### config.mk
export PLATFORM = asap7
export DESIGN_NAME = md_sequencer
export DESIGN_NICKNAME = d
export VERILOG_FILES = /design/src/rtl/md_pkg.sv /design/src/rtl/md_div_core.sv /design/src/rtl/md_sequencer.sv
export SDC_FILE = /design/constraint.sdc
export NUM_CORES = 2
export LEC_CHECK = 0
export BUFFER_PORTS_ARGS = -buffer_cell BUFx3_ASAP7_75t_R
export CAP_MARGIN = 20
export CORE_ASPECT_RATIO = 1.2
export CORE_MARGIN = 1
export CORE_UTILIZATION = 45
export CORNER = TC
export CTS_BUF_LIST = BUFx4_ASAP7_75t_R BUFx8_ASAP7_75t_R
export DETAILED_ROUTE_END_ITERATION = 8
export GPL_TIMING_DRIVEN = 0
export PLACE_DENSITY = 0.72
export SLEW_MARGIN = 10
export SYNTH_ARGS = -nofsm -noshare
export SYNTH_HDL_FRONTEND = slang
export SYNTH_HIERARCHICAL = 1
export SYNTH_MINIMUM_KEEP_SIZE = 0
export SYNTH_SLANG_ARGS = --single-unit
### constraint.sdc
# times in ps, capacitances in fF
create_clock -name clk -period 1773 [get_ports clk]
set_clock_uncertainty 15 [all_clocks]
set_input_delay 177.3 -clock clk [delete_from_list [all_inputs] [get_ports clk]]
set_output_delay 177.3 -clock clk [all_outputs]
set_load 10 [all_outputs]
### src/rtl/md_pkg.sv
// Shared multiply/divide definitions: md_func encodings, cycle defaults, sequencer states.
// No logic of its own. It is used by md_sequencer, md_div_core and the decode controller.
// Backpressure: not applicable.
package md_pkg;

    localparam logic [2:0] MD_NONE = 3'd0;
    localparam logic [2:0] MD_MTHI = 3'd1;
    localparam logic [2:0] MD_MTLO = 3'd2;
    localparam logic [2:0] MD_MULT = 3'd3;
    localparam logic [2:0] MD_DIV  = 3'd4;

    localparam int MUL_CYCLES_DEF = 5;
    localparam int DIV_CYCLES_DEF = 33;

    typedef enum logic [1:0] {
        ST_IDLE,
        ST_MUL,
        ST_DIV,
        ST_FIX
    } md_state_t;

    // Two's-complement magnitude when neg is set. 0x80000000 maps to itself, which is the correct unsigned magnitude.
    function automatic logic [31:0] mag32(input logic [31:0] v, input logic neg);
        return neg ? (~v + 32'd1) : v;
    endfunction

endpackage

### src/rtl/md_div_core.sv
// Restoring divider on magnitudes: produces one quotient bit per step, with a combinational sign fix on the outputs.
// Latency: one load cycle, then 32 steps. Outputs are valid once the last step has been taken.
// Backpressure: none. The sequencer asserts load and step, and the core never stalls.
module md_div_core
    import md_pkg::*;
(
    input  logic        clk,
    input  logic        reset,
    input  logic        load,
    input  logic        step,
    input  logic        sign,
    input  logic [31:0] dividend,
    input  logic [31:0] divisor,
    output logic [31:0] quotient,
    output logic [31:0] remainder,
    output logic        div_zero
);

    logic [31:0] quo_q;
    logic [31:0] rem_q;
    logic [31:0] dvs_q;
    logic        neg_quo_q;
    logic        neg_rem_q;
    logic        zero_q;
    logic [32:0] trial;
    logic [32:0] diff;

    // The partial remainder stays below the divisor, so the shifted trial value fits in 33 bits.
    // diff[32] acts as the borrow.
    assign trial = {rem_q, quo_q[31]};
    assign diff  = trial - {1'b0, dvs_q};

    always_ff @(posedge clk) begin
        if (!reset) begin
            quo_q     <= '0;
            rem_q     <= '0;
            dvs_q     <= '0;
            neg_quo_q <= 1'b0;
            neg_rem_q <= 1'b0;
            zero_q    <= 1'b0;
        end else if (load) begin
            quo_q     <= mag32(dividend, sign & dividend[31]);
            rem_q     <= '0;
            dvs_q     <= mag32(divisor, sign & divisor[31]);
            neg_quo_q <= sign & (dividend[31] ^ divisor[31]);
            neg_rem_q <= sign & dividend[31];
            zero_q    <= (divisor == 32'd0);
        end else if (step) begin
            if (!diff[32]) begin
                rem_q <= diff[31:0];
                quo_q <= {quo_q[30:0], 1'b1};
            end else begin
                rem_q <= trial[31:0];
                quo_q <= {quo_q[30:0], 1'b0};
            end
        end
    end

    assign quotient  = mag32(quo_q, neg_quo_q);
    assign remainder = mag32(rem_q, neg_rem_q);
    assign div_zero  = zero_q;

endmodule

### src/rtl/md_sequencer.sv
// HI/LO sequencer: handles mthi/mtlo immediately, a latched multiply, and an iterative divide.
// Latency: mthi/mtlo write on the accepting edge. Mult is busy MUL_CYCLES cycles and div is busy DIV_CYCLES cycles.
// Backpressure: while busy, new starts are ignored and md_stall holds the pipeline for mfhi/mflo or a new op.
module md_sequencer
    import md_pkg::*;
#(
    parameter int MUL_CYCLES = MUL_CYCLES_DEF,
    parameter int DIV_CYCLES = DIV_CYCLES_DEF
) (
    input  logic        clk,
    input  logic        reset,
    input  logic        start,
    input  logic [2:0]  md_func,
    input  logic        md_sign,
    input  logic [31:0] rs_data,
    input  logic [31:0] rt_data,
    input  logic        flush,
    input  logic        rd_req,
    output logic [31:0] hi,
    output logic [31:0] lo,
    output logic        busy,
    output logic        done,
    output logic        md_stall
);

    localparam int CNT_W = 6;
    localparam logic [CNT_W-1:0] MUL_LOAD = CNT_W'(MUL_CYCLES - 1);
    // DIV state covers every busy cycle except the single FIX cycle.
    localparam logic [CNT_W-1:0] DIV_LOAD = CNT_W'(DIV_CYCLES - 2);

    md_state_t        state_q, state_d;
    logic [CNT_W-1:0] cnt_q, cnt_d;
    logic [31:0]      hi_q, hi_d;
    logic [31:0]      lo_q, lo_d;
    logic [63:0]      prod_q, prod_d;
    logic [63:0]      ext_a;
    logic [63:0]      ext_b;
    logic             accept;
    logic             div_load;
    logic             div_step;
    logic [31:0]      div_quo;
    logic [31:0]      div_rem;
    logic             div_zero;

    assign accept = start & ~flush & ~busy & (md_func != MD_NONE);
    assign ext_a  = md_sign ? {{32{rs_data[31]}}, rs_data} : {32'd0, rs_data};
    assign ext_b  = md_sign ? {{32{rt_data[31]}}, rt_data} : {32'd0, rt_data};

    always_comb begin
        state_d  = state_q;
        cnt_d    = cnt_q;
        hi_d     = hi_q;
        lo_d     = lo_q;
        prod_d   = prod_q;
        div_load = 1'b0;
        div_step = 1'b0;
        case (state_q)
            ST_IDLE: begin
                if (accept) begin
                    case (md_func)
                        MD_MTHI: hi_d = rs_data;
                        MD_MTLO: lo_d = rs_data;
                        MD_MULT: begin
                            prod_d  = ext_a * ext_b;
                            cnt_d   = MUL_LOAD;
                            state_d = ST_MUL;
                        end
                        MD_DIV: begin
                            div_load = 1'b1;
                            cnt_d    = DIV_LOAD;
                            state_d  = ST_DIV;
                        end
                        default: ;
                    endcase
                end
            end
            ST_MUL: begin
                if (cnt_q == '0) begin
                    hi_d    = prod_q[63:32];
                    lo_d    = prod_q[31:0];
                    state_d = ST_IDLE;
                end else begin
                    cnt_d = cnt_q - 1'b1;
                end
            end
            ST_DIV: begin
                div_step = 1'b1;
                if (cnt_q == '0) begin
                    state_d = ST_FIX;
                end else begin
                    cnt_d = cnt_q - 1'b1;
                end
            end
            ST_FIX: begin
                state_d = ST_IDLE;
                if (!div_zero) begin
                    hi_d = div_rem;
                    lo_d = div_quo;
                end
            end
            default: state_d = ST_IDLE;
        endcase
    end

    always_ff @(posedge clk) begin
        if (!reset) begin
            state_q <= ST_IDLE;
            cnt_q   <= '0;
            hi_q    <= '0;
            lo_q    <= '0;
            prod_q  <= '0;
        end else begin
            state_q <= state_d;
            cnt_q   <= cnt_d;
            hi_q    <= hi_d;
            lo_q    <= lo_d;
            prod_q  <= prod_d;
        end
    end

    md_div_core u_div_core (
        .clk       (clk),
        .reset     (reset),
        .load      (div_load),
        .step      (div_step),
        .sign      (md_sign),
        .dividend  (rs_data),
        .divisor   (rt_data),
        .quotient  (div_quo),
        .remainder (div_rem),
        .div_zero  (div_zero)
    );

    assign hi       = hi_q;
    assign lo       = lo_q;
    assign busy     = (state_q != ST_IDLE);
    assign done     = ((state_q == ST_MUL) && (cnt_q == '0)) || (state_q == ST_FIX);
    assign md_stall = busy & (rd_req | (start & (md_func != MD_NONE)));

endmodule

==> impl_metrics.py <==
metrics = {
    "synthesis": {
        "syn_inst": 8296,
        "postSynth.asyncResetShare_pct": 0,
        "ys_seq_area_share_pct": 7.569,
        "yosys_most_used_dff": "DFFHQNx1",
        "synth.distinct_cells": 47,
        "ys_ff_latch": 235,
        "yosys_warnings": 33,
        "syn_area_um2": 905.4,
        "synth_nets": 9606,
        "syn_avg_cell_area_um2": 0.1091,
    },
    "final_layout": {
        "utilization_pct": 47.01,
        "nets": 9784,
        "n_antenna_cell": 0,
        "fin_area_um2": 939.0,
        "syn_to_final_growth_pct": 3.718,
        "fillers": 10070,
        "drive_gt1_share_pct": 40.30,
    },
    "placement": {
        "dp_slack_ps": -69.13,
        "dpl.hpwl_um": 24680,
        "gp_congestion": 0.7007,
        "io_buffer_count": 139,
        "placed_area_um2": 931.9,
    },
    "sta": {
        "fmax_ghz": 0.5788,
        "finalHoldViolCount": 0,
        "whs_ps": 39.69,
        "post-route-period-util_pct": 97.45,
        "rsz0062_at_grt": "no",
        "worst_pin_slew_ps": 251.5,
        "slew_viol_final": 0,
        "setup_slack_ps": 45.23,
        "setup_viol_count_final": 0,
        "slew_headroom_pct": 21.41,
        "period_needed_ps": 1728,
    },
    "worst_hold_path": {
        "min_path_type": "register to register",
        "holdPathStages": 1,
        "hp-start": "prod_q[59]$_SDFFE_PN0P_",
        "min_to": "prod_q[59]$_SDFFE_PN0P_",
    },
    "clock_tree": {
        "ctsHoldBuffers": 0,
        "clock_path_buffers": 3,
        "cts.clk_slew.worst_paths_ps": 17,
        "insertion_delay_ps": 87,
        "numCtsBuffers": 26,
        "htreeDepth": 1,
        "clock_sinks": 235,
        "cts_root_buf": "BUFx8",
        "cts_tree": "done",
    },
    "setup_path": {
        "cp_common_cell": "FAx1",
        "worstPathArrival_ps": 1793,
        "max_stage_delay_ps": 136,
        "r2r-end": "lo[31]$_SDFFE_PN0P_",
        "cp_slowest_cell": "FAx1",
        "worst_r2r_path_depth": 12,
        "worstReg2RegStart": "u_div_core/quo_q[0]$_SDFFE_PN0P_",
        "cp-end-kind": "register",
        "cp-start-kind": "input pin",
        "crit_fanout": 13,
        "critPathKind": "input pin to register",
        "worstPathRequired_ps": 1838,
        "r2r_slack_ps": 1213,
    },
    "detailed_routing": {
        "first_pass_iters": 6,
        "vias": 69010,
        "ant_nets": 0,
        "drt_wl_total_um": 28300,
        "route.detailed.drc": 0,
        "viasPerCell": 7.716,
        "post_drt_wl_per_cell_um": 3.164,
        "drtIter0Drc": 1991,
    },
    "floorplan": {
        "core_area_mm2": 0.001998,
        "placementRows": 181,
        "die_area_mm2": 0.002196,
        "initial_core_util_pct": 45.32,
        "fp.dieH_um": 51.14,
        "dieWidth_um": 42.95,
        "io_pins": 140,
    },
    "status": {
        "status": "complete, no violations",
    },
    "job": {
        "drv_cap": 0,
    },
    "grt": {
        "grt_overflow": 0,
        "grt_pass1_vias": 64230,
        "grt_use_total_pct": 15.26,
        "grt_max_degree": 17,
        "grt_first_pass_wirelength_um": 40170,
    },
}
through the flow:
step	instances	TNS [ps]
4_1_cts	8938	0
3_3_place_gp	8888	-964.7
2_1_floorplan	8296	0
5_1_grt	8944	0
6_report	8944	0
3_5_place_dp	8893	-625.9
cell usage in the layout, fill, tap and decap left out, types with 132 or more instances in the layout:
cell      instances
AND2x2         1128
AND3x1          132
AO21x1          183
BUFx2           421
BUFx3           153
DFFHQNx1        235
FAx1           1237
INVx1          2288
MAJx2           201
NAND2x1         500
OA211x2         222
OA21x2          262
XNOR2x2         574
XOR2x2          253
registers in the layout, summed over array words and instances (netlist names), 2 cells and up:
register and flops:
state_q 2, prod_q 64, u_div_core/quo_q 32, hi 32
lo 32, u_div_core/dvs_q 32, cnt_q 6, u_div_core/rem_q 32
final cells by class:
class                      count  area (µm²)  share of cell area [%]
multi-input combinational   5339       704.8                   75.06
inverter                    2290       100.2                   10.67
sequential                   235       68.53                   7.297
buffer                       432       31.86                   3.393
timing repair buffer         150       13.88                   1.478
tap                          453       13.21                   1.407
clock buffer                  38       6.065                  0.6459
clock inverter                 7      0.4957                 0.05279
cell usage after synthesis (2+ instances only):
cell type / n / share of area (%)
OR2x2: 120 / 1.2
AND5x1: 10 / 0.13
OAI22x1: 11 / 0.18
AND3x1: 132 / 1.3
XOR2x2: 253 / 4.5
OA22x2: 3 / 0.048
OR4x1: 26 / 0.29
XNOR2x1: 9 / 0.17
OR5x1: 9 / 0.12
OA222x2: 6 / 0.12
NOR2x2: 2 / 0.032
BUFx6f: 3 / 0.048
OR3x1: 96 / 0.93
AOI21x1: 27 / 0.35
AND2x2: 1128 / 11
BUFx2: 421 / 3.4
OA33x2: 7 / 0.11
NOR2x1: 131 / 1.3
OA31x2: 6 / 0.14
AO31x2: 3 / 0.077
AOI221x1: 3 / 0.068
AND4x1: 42 / 0.47
AO211x2: 3 / 0.077
AOI211x1: 29 / 0.56
INVx1: 2289 / 11
OA21x2: 262 / 3.0
NOR3x1: 4 / 0.071
AO221x1: 17 / 0.27
AO32x1: 19 / 0.24
XOR2x1: 3 / 0.058
MAJx2: 201 / 2.9
XNOR2x2: 574 / 10
AO21x1: 183 / 1.8
OAI21x1: 38 / 0.49
DFFHQNx1: 235 / 7.6
OA211x2: 222 / 2.9
AOI22x1: 2 / 0.032
BUFx3: 7 / 0.068
NAND2x1: 500 / 4.8
AO22x1: 17 / 0.25
FAx1: 1237 / 28
worst max-delay path: cells and delay by family:
| kind | cells | cell delay, ps |
|---|---|---|
| compound gates | 7 | 216 |
| xor+xnor | 2 | 90 |
| fa+ha+maj | 8 | 578 |
| buf+inv | 12 | 436 |
| simple gates | 7 | 260 |
repair_timing:
item                                   in CTS  in global routing
resized for setup                           0                  0
setup buffers                               0                  6
endpoints found under the hold margin       0                  0
setup endpoints to repair                   0                 10
worst max-delay path by stage:
stage | cells after the start | start | to | slack [ps]
CTS | 33 | md_sign | prod_q[63]$_SDFFE_PN0P_ | 23
global route | 35 | md_sign | prod_q[62]$_SDFFE_PN0P_ | 38
finish | 36 | md_sign | prod_q[63]$_SDFFE_PN0P_ | 45
floorplan | 33 | md_sign | prod_q[62]$_SDFFE_PN0P_ | 188
detailed placement | 33 | md_sign | prod_q[57]$_SDFFE_PN0P_ | -69
global placement | 35 | md_sign | prod_q[62]$_SDFFE_PN0P_ | -157
logic make-up after synthesis:
family	count (synthesis)	synth area share (%)
xor+xnor	839	14.88
simple gates	2203	21.54
flops	235	7.569
buf+inv	2722	14.59
compound gates	859	10.62
fa+ha+maj	1438	30.80
layer usage:
metal / up-vias / global-route usage [%] / wire [µm] / part of all wire [%]
M7: - / 0.3838 / 102 / 0.36
M6: 32 / 0.1195 / 56 / 0.20
M5: 67 / 6.654 / 2096 / 7.4
M4: 1040 / 4.455 / 4199 / 15
M3: 6522 / 33.70 / 14580 / 52
M2: 39360 / 29.21 / 7265 / 26
M1: 21990 / - / - / -
Power is left out: the tool's default activity adds up to more than one toggle a clock period on the data nets, which glitch-free logic cannot reach.
